$ cat config.mk
export PLATFORM = ihp-sg13g2
export DESIGN_NAME = t0_readout_arbiter
export DESIGN_NICKNAME = d
export VERILOG_FILES = /design/src/rtl/t0_readout_arbiter_pkg.sv /design/src/rtl/t0_readout_arbiter_rr_arbiter.sv /design/src/rtl/t0_readout_arbiter.sv
export SDC_FILE = /design/constraint.sdc
export NUM_CORES = 1
export LEC_CHECK = 0
export BUFFER_PORTS_ARGS = -buffer_cell sg13g2_buf_2
export CAP_MARGIN = 20
export CORE_MARGIN = 18
export CORE_UTILIZATION = 36
export CTS_CLUSTER_DIAMETER = 150
export DETAILED_ROUTE_END_ITERATION = 10
export HOLD_SLACK_MARGIN = 0.08
export PLACE_DENSITY_LB_ADDON = 0.12
export SLEW_MARGIN = 20
export SYNTH_ARGS = -nofsm -noshare
export SYNTH_HDL_FRONTEND = slang
export SYNTH_SLANG_ARGS = --single-unit
$ cat constraint.sdc
create_clock -name clk -period 9.45 [get_ports clk]
set_input_delay 1.4175 -clock clk [delete_from_list [all_inputs] [get_ports clk]]
set_output_delay 1.4175 -clock clk [all_outputs]
set_load 0.03 [all_outputs]
$ cat src/rtl/t0_readout_arbiter_pkg.sv
// Shared defaults and output-slot state encoding for the T0 readout arbiter.
package t0_readout_arbiter_pkg;

    localparam int T0_CHANNEL    = 8;
    localparam int T0_DATA_WIDTH = 32;
    localparam int T0_CNT_WIDTH  = 16;

    typedef logic [0:0] slot_state_t;

    localparam logic [0:0] SLOT_EMPTY = 1'b0;
    localparam logic [0:0] SLOT_FULL  = 1'b1;

endpackage

$ cat src/rtl/t0_readout_arbiter_rr_arbiter.sv
// Combinational round-robin picker over channels 1..CHANNEL-1; channel 0 never wins.
module rr_arbiter #(
    parameter int CHANNEL  = 8,
    parameter int ID_WIDTH = $clog2(CHANNEL)
) (
    input  logic [CHANNEL-1:0]  req,
    input  logic [ID_WIDTH-1:0] ptr,
    output logic [CHANNEL-1:0]  grant,
    output logic [ID_WIDTH-1:0] grant_idx,
    output logic                grant_any
);

    localparam logic [ID_WIDTH-1:0] FIRST_CH = ID_WIDTH'(1);
    localparam logic [ID_WIDTH-1:0] LAST_CH  = ID_WIDTH'(CHANNEL - 1);
    localparam logic [CHANNEL-1:0]  CH0_MASK = CHANNEL'(1);

    logic [CHANNEL-1:0]  req_m;
    logic [ID_WIDTH-1:0] idx;

    assign req_m = req & ~CH0_MASK;

    // Walk from the pointer, wrapping LAST_CH -> FIRST_CH; first requester found wins.
    always_comb begin
        grant     = '0;
        grant_idx = '0;
        grant_any = 1'b0;
        idx       = ptr;
        for (int k = 0; k < CHANNEL - 1; k++) begin
            if (!grant_any && req_m[idx]) begin
                grant_any  = 1'b1;
                grant_idx  = idx;
                grant[idx] = 1'b1;
            end
            idx = (idx == LAST_CH) ? FIRST_CH : idx + FIRST_CH;
        end
    end

endmodule

$ cat src/rtl/t0_readout_arbiter.sv
// Serializes per-channel T0 results onto one valid/ready stream with one-deep
// hold per channel, round-robin grant and sticky overflow tracking.
//
//   state      | meaning
//   SLOT_EMPTY | no word presented, m_valid = 0
//   SLOT_FULL  | word presented on m_chan/m_data, held until m_ready
module t0_readout_arbiter
    import t0_readout_arbiter_pkg::*;
#(
    parameter int CHANNEL    = T0_CHANNEL,
    parameter int DATA_WIDTH = T0_DATA_WIDTH,
    parameter int ID_WIDTH   = $clog2(CHANNEL),
    parameter int CNT_WIDTH  = T0_CNT_WIDTH
) (
    input  logic                          clk,
    input  logic                          resetn,
    input  logic [CHANNEL-1:0]            t0_valid,
    input  logic [CHANNEL*DATA_WIDTH-1:0] t0_data,
    input  logic                          ovf_clr,
    output logic                          m_valid,
    input  logic                          m_ready,
    output logic [ID_WIDTH-1:0]           m_chan,
    output logic [DATA_WIDTH-1:0]         m_data,
    output logic [CHANNEL-1:0]            ovf_flag,
    output logic [CNT_WIDTH-1:0]          drop_cnt
);

    localparam logic [ID_WIDTH-1:0] FIRST_CH = ID_WIDTH'(1);
    localparam logic [ID_WIDTH-1:0] LAST_CH  = ID_WIDTH'(CHANNEL - 1);
    localparam logic [CHANNEL-1:0]  CH0_MASK = CHANNEL'(1);

    slot_state_t           state;
    logic [CHANNEL-1:0]    pend;
    logic [DATA_WIDTH-1:0] hold [CHANNEL];
    logic [ID_WIDTH-1:0]   rr_ptr;
    logic [CHANNEL-1:0]    gnt;
    logic [ID_WIDTH-1:0]   gnt_idx;
    logic                  gnt_any;
    logic                  load;
    logic [CHANNEL-1:0]    granted;
    logic [CHANNEL-1:0]    cap;
    logic [CHANNEL-1:0]    drop;
    logic [CNT_WIDTH-1:0]  drop_base;
    logic [CNT_WIDTH:0]    drop_sum;
    logic                  unused_ch0;

    assign unused_ch0 = ^{t0_valid[0], t0_data[DATA_WIDTH-1:0]};

    rr_arbiter #(
        .CHANNEL  (CHANNEL),
        .ID_WIDTH (ID_WIDTH)
    ) u_rr_arbiter (
        .req       (pend),
        .ptr       (rr_ptr),
        .grant     (gnt),
        .grant_idx (gnt_idx),
        .grant_any (gnt_any)
    );

    assign m_valid = (state == SLOT_FULL);
    assign load    = (state == SLOT_EMPTY) || m_ready;
    assign granted = (load && gnt_any) ? gnt : '0;

    // A channel granted this cycle frees its hold, so a same-cycle sample is kept, not dropped.
    assign cap  = t0_valid & (~pend | granted) & ~CH0_MASK;
    assign drop = t0_valid & pend & ~granted & ~CH0_MASK;

    always_comb begin
        drop_base = ovf_clr ? '0 : drop_cnt;
        drop_sum  = {1'b0, drop_base};
        for (int i = 1; i < CHANNEL; i++) begin
            drop_sum = drop_sum + {{CNT_WIDTH{1'b0}}, drop[i]};
        end
    end

    always_ff @(posedge clk or negedge resetn) begin
        if (!resetn) begin
            pend <= '0;
            for (int i = 0; i < CHANNEL; i++) begin
                hold[i] <= '0;
            end
        end else begin
            pend <= (pend & ~granted) | cap;
            for (int i = 1; i < CHANNEL; i++) begin
                if (cap[i]) begin
                    hold[i] <= t0_data[i*DATA_WIDTH +: DATA_WIDTH];
                end
            end
        end
    end

    always_ff @(posedge clk or negedge resetn) begin
        if (!resetn) begin
            state  <= SLOT_EMPTY;
            m_chan <= '0;
            m_data <= '0;
            rr_ptr <= FIRST_CH;
        end else if (load) begin
            if (gnt_any) begin
                state  <= SLOT_FULL;
                m_chan <= gnt_idx;
                m_data <= hold[gnt_idx];
                rr_ptr <= (gnt_idx == LAST_CH) ? FIRST_CH : gnt_idx + FIRST_CH;
            end else begin
                state <= SLOT_EMPTY;
            end
        end
    end

    always_ff @(posedge clk or negedge resetn) begin
        if (!resetn) begin
            ovf_flag <= '0;
            drop_cnt <= '0;
        end else begin
            ovf_flag <= (ovf_clr ? '0 : ovf_flag) | drop;
            drop_cnt <= drop_sum[CNT_WIDTH] ? '1 : drop_sum[CNT_WIDTH-1:0];
        end
    end

endmodule

After elaboration in Yosys (flattened, before gate mapping)
Cells that the tools add are included.
W data, S select, Z words.

word-level totals
  flip-flop bits (word level) = 295
  input port bits = 268
  logic and storage cells = 153
  output and inout port bits = 60

cells by class
  add/sub/neg operators = 14
  mux-type cells = 64
  bitwise gates (word level) = 17
  $lt $le $gt $ge = 15
  eq/ne operators = 7
  reduce and logical (&&, ||, !) cells = 22

operators by type and width
  cell                   count
  $add A17 B1 Y17        6
  $bmux W32 S3           1
  $mux W8                9
  $or A8 B8 Y8           9
  $mux W32               2
  $mux W3                14
  $and A8 B8 Y8          4
  $mux W16               2
  $lt A3 B4 Y1 const B   7
  $mux W1                22
  $add A3 B1 Y3 const B  7
  $bmux W1 S3            7
  $demux W1 S3           7
  $eq A3 B3 Y1 const B   7
  $ge A3 B1 Y1 const B   7
  $add A16 B1 Y17        1
  $not A8 Y8             2
  $logic_and A1 B1 Y1    14
  $logic_not A1 Y1       6
  $ge A4 B4 Y1 const B   1
  $not A3 Y4             1
  $reduce_and A2 Y1      1
  $logic_or A1 B1 Y1     1
  $not A1 Y1             1

Logic depth before layout (Yosys ltp)
Gate-level depths: netlist of the first run.

  depth after elaboration = 33
  depth in mapped cells = 23
  gate-level depth less buffers = 16

Cells and area by module
From an unflattened synthesis of the first run, not the netlist that was laid out.

second synthesis, totals
  cells, all modules = 1243
  area total of the unflattened synthesis = 26717.0 µm²

by module, submodules not included
  module              instances  area each (µm²)  cells an instance  sequential area each (µm²)
  t0_readout_arbiter  1          24215.5          1017               14402.7
  rr_arbiter          1          2501.4           226                0.0

Worst setup path after synthesis of the first run
OpenSTA, ideal clock, no wires.

  path type = input port to flip-flop
  start point = input port t0_valid[1]
  end point = register drop_cnt[14]
  path slack = 6.239 ns
  library setup time = 0.122 ns
  stages on the path = 15
  arrival = 3.089 ns
  path buffers = 2
  required time = 9.328 ns
  path through = nand3b_1 -> a221oi_1 -> and3_1 -> a21o_1 -> buf_4 -> xnor2_1 -> xnor2_1 -> xnor2_1 -> nand2b_1 -> a22oi_1 -> o21ai_1 -> a21oi_2 -> buf_8 -> nand3_1 -> mux2_1

on the way
  longest elaborated chain between the ends = 10

RTL lines
  item                          line                       text
  from (decl)                   t0_readout_arbiter.sv:17   input logic [CHANNEL-1:0] t0_valid,
  $and A8 B8 Y8 (2 in a row)    t0_readout_arbiter.sv:66   assign drop = t0_valid & pend & ~granted & ~CH0_MASK;
  $add A16 B1 Y17               t0_readout_arbiter.sv:72   drop_sum = drop_sum + {{CNT_WIDTH{1'b0}}, drop[i]};
  $add A17 B1 Y17 (6 in a row)  t0_readout_arbiter.sv:72
  $mux W16                      t0_readout_arbiter.sv:116  drop_cnt <= drop_sum[CNT_WIDTH] ? '1 : drop_sum[CNT_WIDTH-1:0];
  to (signal assigned)          t0_readout_arbiter.sv:116
  to (decl)                     t0_readout_arbiter.sv:25   output logic [CNT_WIDTH-1:0] drop_cnt

No other way between the ends.
A chain may end at the register's enable or synchronous reset.

Final worst setup path of the first run
  start point = register rr_ptr[2]
  end point = register drop_cnt[12]

on the way
  longest elaborated chain between the ends = 33
  elaborated cells on any way between the ends = 111
  classes of those cells = add/sub: 13; order compare: 14; eq/ne: 6; mux: 50; bitwise: 8; reduce/logical: 20

RTL lines
  item                                                                    line                       text
  from (decl)                                                             t0_readout_arbiter.sv:35   logic [ID_WIDTH-1:0] rr_ptr;
  from (signal assigned)                                                  t0_readout_arbiter.sv:103  rr_ptr <= (gnt_idx == LAST_CH) ? FIRST_CH : gnt_idx + FIRST_CH;
  parallel branches: the longest is 22 deep, another holds $add A3 B1 Y3  --
  $mux W8 *                                                               t0_readout_arbiter.sv:62   assign granted = (load && gnt_any) ? gnt : '0;
  $not A8 Y8 *                                                            t0_readout_arbiter.sv:66
  $and A8 B8 Y8 *                                                         t0_readout_arbiter.sv:66
  $add A16 B1 Y17                                                         t0_readout_arbiter.sv:72
  $add A17 B1 Y17 (5 in a row)                                            t0_readout_arbiter.sv:72
  $add A17 B1 Y17 *                                                       t0_readout_arbiter.sv:72
  $mux W16 *                                                              t0_readout_arbiter.sv:116

Every way passes the cells marked *. The select of a mux whose other input is x is not followed.

==> impl_metrics.toml, run 1 <==
[clocking]
cts_sinks = 293
cts_root_buf = "buf_8"
cts_buffer_depth = 3
cts_hold_buf = 0
cts-buffers-inserted = 46
post-cts-setup-buffers = 0
clk_pin_slew_ns = 0.03
htreeDepth = 3
cts_resized = 0
cts_tree = "done"
clock_latency_ns = 0.33

[pwr]
p_leak_nw = 2950
ir_drop_uv = 3620
power_frac_seq_pct = 45.8
combPwrFrac_pct = 36.0
cellPowerDensity_nw_per_um2 = 180
total_power_mw = 5.85
swShare_pct = 28.1
internal_power_mw = 4.21
p_switching_mw = 1.64
pwr-share-clk_pct = 18.3

[run_status]
run_status = "finished clean"

[global_route]
grt-ovfl-total = 0
grt_pass1_vias = 12500
grt_use_metal4_pct = 0.0303
grt_pass1_wl_um = 99900
use_metal2_pct = 22.1
track_usage_pct = 9.05
grt_use_metal3_pct = 14.6
antenna_found_initial = 0
grt_busiest_layer = "Metal2"
grt_max_degree = 9

[sta]
finalSetupTns_ns = 0
setup_violations = 0
drv_fanout = 0
fin_skew_ns = 0.0141
maxSlewViolCount = 0
fin_crit_ns = 4.58
worstMarginPinSlew_ns = 0.580
hold_viol_final = 0
max_slew_margin_pct = 76.9
fin_crit_sh_pct = 48.4
rsz0062_at_grt = "false"
fmax_mhz = 219

[logic_synthesis]
synthTopCellsByCount = "dfrbpq_1 (293), mux2_1 (270), nand2_1 (102), buf_1 (83), o21ai_1 (82)"
synthSimpleGateAreaFrac_pct = 11.2
avgSynthCellArea_sq_um = 20.5
synth_comb_area_leader = "multiplexers"
synth_area_leaders = "dfrbpq_1 (52%), mux2_1 (18%), mux4_1 (4.7%)"
muxShareOfSynthArea_pct = 22.5
netlist.area_leader.share_pct = 51.7
seq_area_frac_synth_pct = 51.7
syn_area_sq_um = 27700
yosys_warnings = 1
synth_xor_area_share_pct = 0.994
yosysMostFrequentCell = "dfrbpq_1"
synth_top_area_cell = "dfrbpq_1"
ys_types = 40
ys.flop_type = "dfrbpq_1"
ys_ff_latch = 293
synthCells = 1352
synth_nets = 1620
synth_compound_area_share_pct = 9.15

[final_layout]
syn_to_final_growth_pct = 17.2
final_util_pct = 42.5
drive_gt1_share_pct = 20.7
antennaDiodeCount = 0
fillers = 4564
final_nets = 2006
final_cells = 1740
fin_area_sq_um = 32500

[routing]
dr.pass1.iters = 4
drt_iter0_markers = 525
drc_errors = 0
ant_nets = 0
vias = 11600
wl_um = 69700
vias_per_cell = 6.66
avgRoutedWirePerCell_um = 40.0

[setup_path]
required_ns = 9.66
critPathLaunchType = "flop"
cp-end-kind = "flop"
crit_path_max_fanout = 8
rr_worst_depth = 23
crit_type = "flop to flop"
critical_path_arrival_ns = 4.79

[floorplanning]
pin_count = 328
coreArea_sq_um = 76400
die_area_sq_um = 98400
die_h_um = 314
taps = 0
start_util_pct = 36.3
die_w_um = 314
num_rows = 73

[placement]
dp_hpwl_um = 56500
place_area_sq_um = 30500
dp.cells = 1690
port_buffers = 293
gp_congestion = 0.572

[worst_hold_path]
hold_depth = 2
hold_class = "flop to flop"

[run]
maxCapViolations = 0
## worst paths after layout
path | startpoint | slack, ns | to
max | rr_ptr[2]$_DFFE_PN0P_ | 4.87 | drop_cnt[12]$_DFF_PN0_
min | m_data[9]$_DFFE_PN0P_ | 0.29 | m_data[9]$_DFFE_PN0P_
max reg2reg | rr_ptr[2]$_DFFE_PN0P_ | 4.87 | drop_cnt[12]$_DFF_PN0_
min reg2reg | m_data[9]$_DFFE_PN0P_ | 0.29 | m_data[9]$_DFFE_PN0P_
max in group asynchronous | resetn | 6.44 | hold[55]$_DFFE_PN0P_
min in group asynchronous | resetn | 1.31 | hold[142]$_DFFE_PN0P_
## power groups by stage
stage	registers [mW]	clock network, mW	logic (mW)
finish	2.68	1.07	2.11
global route	2.73	1.12	2.29
CTS	2.68	1.08	2.12
detailed placement	2.69	0	2.12
global placement	2.69	0	2.11
floorplan	2.68	0	1.54
## sequential cells by signal, summed over array words and instances (netlist names)
name and flops:
pend 7, hold 224, rr_ptr 3, m_chan 3
drop_cnt 16, m_valid 1, m_data 32, ovf_flag 7
## routing by layer
metal | share of wire (%) | routed length, um
Metal4 | 2.1 | 1440
Metal2 | 53 | 36900
Metal5 | 0.36 | 252
Metal3 | 45 | 31000
## per-stage QoR
stage               hold WS [ns]  setup slack [ns]
finish                     0.285              4.87
global route               0.304              4.43
CTS                        0.288              4.85
detailed placement         0.279              4.86
global placement           0.273              4.94
floorplan                  0.299              6.24
## cells by family (layout without fill, tap and decap cells)
group           count (synthesis)  in the layout
xor+xnor                       19             19
other cells                     1              1
simple gates                  348            348
flops                         293            293
mux                           306            306
compound gates                246            246
buf+inv                       139            527
## area by class of cell
type	count	area [sq um]	area share [%]
Sequential cell	293	14400	44.1
Timing Repair Buffer	456	3840	11.8
Clock buffer	50	2050	6.31
Tie cell	1	7.26	0.0223
Multi-Input combinational cell	919	12100	37.4
Inverter	21	114	0.352
## placed cells by master (no fill, tap or decap), drive strengths merged, types with 7 or more instances in the layout
| cell type | Yosys | routed |
|---|---|---|
| nand2 | 102 | 102 |
| a21oi | 67 | 67 |
| nor4 | 9 | 9 |
| nand2b | 28 | 28 |
| nand4 | 20 | 20 |
| and4 | 7 | 7 |
| o21ai | 82 | 82 |
| mux2 | 272 | 272 |
| and2 | 18 | 18 |
| a221oi | 19 | 19 |
| a22oi | 55 | 55 |
| buf | 118 | 506 |
| nor2b | 20 | 20 |
| a21o | 23 | 23 |
| and3 | 8 | 8 |
| xnor2 | 17 | 17 |
| nor3 | 16 | 16 |
| nand3b | 7 | 7 |
| or2 | 10 | 10 |
| mux4 | 34 | 34 |
| nor2 | 76 | 76 |
| nand3 | 17 | 17 |
| inv | 21 | 21 |
| dfrbpq | 293 | 293 |
## worst max-delay path, cell delays in order (launching register included)
cell and delay (ns):
dfrbpq_1 0.23, buf_1 0.21, buf_1 0.19, buf_1 0.18, buf_1 0.18, nor2b_1 0.16
mux2_1 0.16, a21oi_1 0.15, a221oi_1 0.44, and4_1 0.28, or2_1 0.14, buf_1 0.19
buf_1 0.18, nor2_1 0.06, a221oi_1 0.33, nand3_1 0.24, nand2_1 0.08, a21oi_1 0.05
nor4_2 0.16, o21ai_1 0.20, a21oi_2 0.16, buf_1 0.16, nand4_1 0.16, mux2_1 0.16
(Power assumes the default switching activity.)
==> run 2, diff against run 1 <==
==> constraint.sdc (replaced) <==
create_clock -name clk -period 4.06 [get_ports clk]
set_input_delay 0.609 -clock clk [delete_from_list [all_inputs] [get_ports clk]]
set_output_delay 0.609 -clock clk [all_outputs]
set_load 0.03 [all_outputs]
==> run 2 against run 1 <==
Net effect:
- first-iteration DRC count up 34%
- count of clock-buffer cells in the layout fell by 1
- wire length rose by 1.4%
- utilization up 0.53 points
- total power increased by 140%
- clock skew fell by 0.0030 ns
- setup slack worse by 4.6 ns
- global-route usage is 0.14 points higher
- die area unchanged
- clock power increased by 130%
- largest power group unchanged
==> impl_metrics.toml, run 2 (same netlist as run 1, synthesis figures left out) <==
[floorplanning]
die_w_um = 314
num_rows = 73
pin_count = 328
die_area_sq_um = 98400
start_util_pct = 36.3
die_h_um = 314
taps = 0
coreArea_sq_um = 76400

[sta]
hold_viol_final = 0
maxSlewViolCount = 0
fin_crit_sh_pct = 92.5
fmax_mhz = 266
finalSetupTns_ns = 0
rsz0062_at_grt = "false"
setup_ws_ns = 0.303
fin_skew_ns = 0.0111
setup_violations = 0
hold_slack_ns = 0.287
drv_fanout = 0
fin_crit_ns = 3.76
worstMarginPinSlew_ns = 0.468
max_slew_margin_pct = 81.3

[final_layout]
layout_commonest_cell = "buf_2"
syn_to_final_growth_pct = 18.7
regMostFlops = "hold"
drive_gt1_share_pct = 21.5
multi_input_area_sq_um = 12100
reg_top3 = "hold (224), m_data (32), drop_cnt (16)"
antennaDiodeCount = 0
final_nets = 2047
mostFrequentLayoutCells = "buf_2 (309), dfrbpq_1 (293), mux2_1 (270)"
largest_reg_flops = 224
fillers = 4537
ff_latch_area_sq_um = 14400

[routing]
dr.pass1.iters = 4
ant_nets = 0
vias = 11900
avgRoutedWirePerCell_um = 39.6
drt_iter0_markers = 706
drc_errors = 0
wl_um = 70600
vias_per_cell = 6.65

[clocking]
cts_tree = "done"
htreeDepth = 3
cts_root_buf = "buf_8"
clock_latency_ns = 0.32
cts_sinks = 293
cts_buffer_depth = 3
cts-buffers-inserted = 46
clk_pin_slew_ns = 0.03

[global_route]
antenna_found_initial = 0
grt_use_metal4_pct = 0.00864
grt_use_metal3_pct = 15.3
grt_pass1_vias = 13000
grt_pass1_wl_um = 102000
grt-ovfl-total = 0
use_metal2_pct = 22.1
track_usage_pct = 9.19
grt_busiest_layer = "Metal2"
grt_max_degree = 9

[setup_path]
critical_path_arrival_ns = 3.95
critPathLaunchType = "flop"
crit_type = "flop to flop"
crit_path_max_fanout = 8
cp-end-kind = "flop"
required_ns = 4.26

[placement]
dp_hpwl_um = 57600
pre_cts_ws_ns = 0.347
port_buffers = 293
gp_congestion = 0.573

[run]
maxCapViolations = 0

[pwr]
ir_drop_uv = 13800
total_power_mw = 13.8
p_leak_nw = 2940
cellPowerDensity_nw_per_um2 = 418

[worst_hold_path]
hold_class = "flop to flop"

[run_status]
run_status = "finished clean"
-- run 2: cell types whose count changed in the layout (fill, tap and decap cells not counted) --
cell | previous run | this run
buf_2 | 293 | 309
inv_1 | 21 | 22
inv_2 | 0 | 1
buf_4 | 0 | 1
nor2_1 | 75 | 74
buf_1 | 163 | 182
nor2_2 | 1 | 2
buf_8 | 10 | 14
-- run 2: path summary, 6_finish.rpt --
kind	startpoint	to	slack (ns)	cells past startpoint
setup / recovery	rr_ptr[0]$_DFFE_PN1P_	drop_cnt[14]$_DFF_PN0_	0.30	19
max in group asynchronous	resetn	m_valid$_DFFE_PN0P_	2.38	6
hold reg to reg	ovf_flag[2]$_DFF_PN0_	ovf_flag[2]$_DFF_PN0_	0.29	2
hold / removal	ovf_flag[2]$_DFF_PN0_	ovf_flag[2]$_DFF_PN0_	0.29	2
min in group asynchronous	resetn	hold[146]$_DFFE_PN0P_	0.54	1
setup reg to reg	rr_ptr[0]$_DFFE_PN1P_	drop_cnt[14]$_DFF_PN0_	0.30	19
-- run 2: area by class of cell --
| type | count | share of cell area (%) |
|---|---|---|
| timing repair buffer | 497 | 12.9 |
| tie | 1 | 0.0220 |
| multi-input combinational | 919 | 36.9 |
| clock inverter | 2 | 0.0386 |
| inverter | 21 | 0.347 |
| clock buffer | 49 | 6.16 |
| sequential | 293 | 43.6 |
-- run 2: power breakdown --
group | switching, mW | internal [mW]
logic | 2.51 | 2.54
registers | 0.495 | 5.75
clock network | 0.872 | 1.59
total | 3.87 | 9.88
-- run 2: critical path: stages, from the launching register on --
cell      delay [ns]
dfrbpq_1        0.27
buf_1           0.16
buf_1           0.21
buf_1           0.19
nor2b_1         0.09
a22oi_1         0.15
and3_1          0.25
nor4_2          0.10
a221oi_1        0.28
nand4_1         0.35
a21oi_2         0.24
o21ai_1         0.16
a21oi_2         0.09
xnor2_1         0.11
o21ai_1         0.21
and3_1          0.17
o21ai_1         0.08
a21oi_2         0.18
nand3_1         0.18
mux2_1          0.17
-- run 2: routing by layer --
| layer | routed length [um] | share of wire [%] |
|---|---|---|
| Metal2 | 36800 | 52 |
| Metal4 | 1390 | 2.0 |
| Metal5 | 44 | 0.062 |
| Metal3 | 32400 | 46 |
-- run 2: what timing repair did --
action / 4_1_cts / 5_1_grt
resized for setup: 0 / 1
setup buffers: 0 / 0
setup endpoints to repair: 0 / 12
hold endpoints to repair: 0 / 0
hold buffers: 0 / 0
-- run 2: per-stage QoR --
stage	util [%]	cells	area (sq um)
after global routing	43.1	1782	32900
after global placement	40.4	1731	30900
after floorplan	-	1352	27700
final	43.1	1782	32900
after CTS	43.1	1782	32900
after detailed placement	40.4	1731	30900
==> run 3, diff against run 2 <==
--- a/config.mk
+++ b/config.mk
@@ -11,6 +11,7 @@
 export CORE_UTILIZATION = 36
 export CTS_CLUSTER_DIAMETER = 150
 export DETAILED_ROUTE_END_ITERATION = 10
+export GPL_TIMING_DRIVEN = 0
 export HOLD_SLACK_MARGIN = 0.08
 export PLACE_DENSITY_LB_ADDON = 0.12
 export SLEW_MARGIN = 20
==> run 3 against run 2 <==
Net effect:
- fmax decreased by 2.8%
- combinational power is 7.9% higher
- clock power hardly changed
- utilization rose by 1.1 points
- cell area is 2.5% higher
- count of clock-buffer cells in the layout is 1 higher
- global-route usage grew 0.93 points
- sequential share of layout area decreased by 1.1 points
- clock skew is 0.0047 ns higher
- die area unchanged
- register-to-register slack worse by 0.11 ns
- highest routed layer unchanged
==> impl_metrics.toml, run 3 (same netlist as run 1, synthesis figures left out) <==
[final_layout]
mostFrequentLayoutCells = "buf_2 (335), dfrbpq_1 (293), mux2_1 (270)"
antennaDiodeCount = 0
regMostFlops = "hold"
largest_reg_flops = 224
final_nets = 2122
reg_top3 = "hold (224), m_data (32), drop_cnt (16)"
final_util_pct = 44.1
drive_gt1_share_pct = 23.2
fin_area_sq_um = 33700
layout_commonest_cell = "buf_2"
syn_to_final_growth_pct = 21.6

[sta]
fin_skew_ns = 0.0157
max_slew_margin_pct = 78.3
hold_slack_ns = 0.285
hold_viol_final = 0
worstMarginPinSlew_ns = 0.544
fin_crit_sh_pct = 95.2
setup_violations = 0
drv_fanout = 0
maxSlewViolCount = 0
fin_crit_ns = 3.86
setup_ws_ns = 0.195
fmax_mhz = 259

[clocking]
cts-buffers-inserted = 46
clock_latency_ns = 0.33
htreeDepth = 3
cts_root_buf = "buf_8"
cts_tree = "done"
cts_buffer_depth = 3
clk_pin_slew_ns = 0.03
cts_hold_buf = 0
cts_sinks = 293

[floorplanning]
die_area_sq_um = 98400
die_w_um = 314
num_rows = 73
die_h_um = 314
coreArea_sq_um = 76400
pin_count = 328
start_util_pct = 36.3
taps = 0

[routing]
vias = 12500
drt_iter0_markers = 760
avgRoutedWirePerCell_um = 41.9
metal4_length_um = 3060
metal3_length_um = 35400
metal2_length_um = 39300
vias_per_cell = 6.73
dr.pass1.iters = 5
wl_um = 77700
drc_errors = 0
ant_nets = 0

[global_route]
grt_pass1_wl_um = 110000
track_usage_pct = 10.1
grt-ovfl-total = 0
grt_max_degree = 9
grt_pass1_vias = 13300
antenna_found_initial = 0

[setup_path]
crit_type = "flop to flop"
required_ns = 4.27
rr_worst_depth = 27
rr_endpoint = "drop_cnt[12]$_DFF_PN0_"
startpoint = "rr_ptr[0]$_DFFE_PN1P_"
r2r_slack_ns = 0.20
crit_path_max_fanout = 8
critPathLaunchType = "flop"
critical_path_arrival_ns = 4.07
endpoint = "drop_cnt[12]$_DFF_PN0_"
timing.rr.start = "rr_ptr[0]$_DFFE_PN1P_"
cp-end-kind = "flop"

[pwr]
cellPowerDensity_nw_per_um2 = 419
p_leak_nw = 2890
total_power_mw = 14.1
combPwrFrac_pct = 38.5
swShare_pct = 28.9
p_switching_mw = 4.09
ir_drop_uv = 4960
internal_power_mw = 10.1
power_frac_seq_pct = 43.8
pwr-share-clk_pct = 17.7

[placement]
dp_hpwl_um = 62900
place_area_sq_um = 31400
gp_congestion = 0.568
pre_cts_ws_ns = -0.705
port_buffers = 293

[worst_hold_path]
hold_class = "flop to flop"

[run_status]
run_status = "finished clean"

[run]
maxCapViolations = 0
==> run 3: per-layer routing <==
layer / GRT usage, % / part of all wire [%] / up-vias
Metal1: - / - / 6150
Metal5: 0 / 0.089 / -
Metal2: 24.3 / 51 / 5918
Metal3: 16.6 / 45 / 406
Metal4: 0.354 / 3.9 / 12
==> run 3: stage by stage <==
stage	setup TNS [ns]	instances
2_1_floorplan	0	1352
3_3_place_gp	-121.41	1645
3_5_place_dp	-20.90	1781
4_1_cts	0	1840
5_1_grt	-0.00273	1856
6_report	0	1856
==> run 3: critical path: stages, from the launching register on <==
cell	delay, ns
dfrbpq_1	0.19
buf_8	0.08
buf_2	0.12
inv_1	0.09
buf_4	0.12
buf_2	0.13
mux4_1	0.27
buf_8	0.09
buf_2	0.13
a221oi_1	0.21
and4_1	0.21
buf_1	0.13
a221oi_1	0.12
nand4_1	0.08
buf_4	0.11
a21o_1	0.10
buf_1	0.16
nand2_1	0.10
a22oi_1	0.10
a221oi_1	0.15
or4_1	0.23
o21ai_1	0.08
nand2_2	0.13
a21oi_2	0.09
buf_8	0.09
buf_2	0.11
nand4_1	0.15
mux2_1	0.16
==> run 3: worst min path at each step <==
stage                                 startpoint                     end  cells after the start
final                      m_data[1]$_DFFE_PN0P_   m_data[1]$_DFFE_PN0P_                      2
after global placement    m_data[21]$_DFFE_PN0P_  m_data[21]$_DFFE_PN0P_                      2
after floorplan            hold[128]$_DFFE_PN0P_   hold[128]$_DFFE_PN0P_                      1
after global routing      m_data[30]$_DFFE_PN0P_  m_data[30]$_DFFE_PN0P_                      2
after detailed placement  m_data[14]$_DFFE_PN0P_  m_data[14]$_DFFE_PN0P_                      2
after CTS                  m_data[6]$_DFFE_PN0P_   m_data[6]$_DFFE_PN0P_                      2
==> run 3: power by group through the flow <==
stage / Sequential (mW) / Clock [mW] / Combinational [mW]
floorplan: 6.24 / 0 / 3.58
global placement: 6.26 / 0 / 5.12
detailed placement: 6.22 / 0 / 5.37
CTS: 6.21 / 2.52 / 5.41
global route: 6.31 / 2.63 / 5.88
finish: 6.20 / 2.50 / 5.45
==> run 3: cell type report <==
| type | instances | area, sq um |
|---|---|---|
| fill | 4515 | 42700 |
| sequential | 293 | 14400 |
| multi-input combinational | 919 | 12200 |
| timing repair buffer | 454 | 3910 |
| clock buffer | 50 | 2050 |
| buffer | 118 | 1140 |
| inverter | 21 | 114 |
| tie | 1 | 7.26 |
==> run 3: what timing repair did <==
action	in CTS	in global routing
setup endpoints to repair	48	73
setup buffers	9	16
resized for setup	19	15
pin swaps	5	12
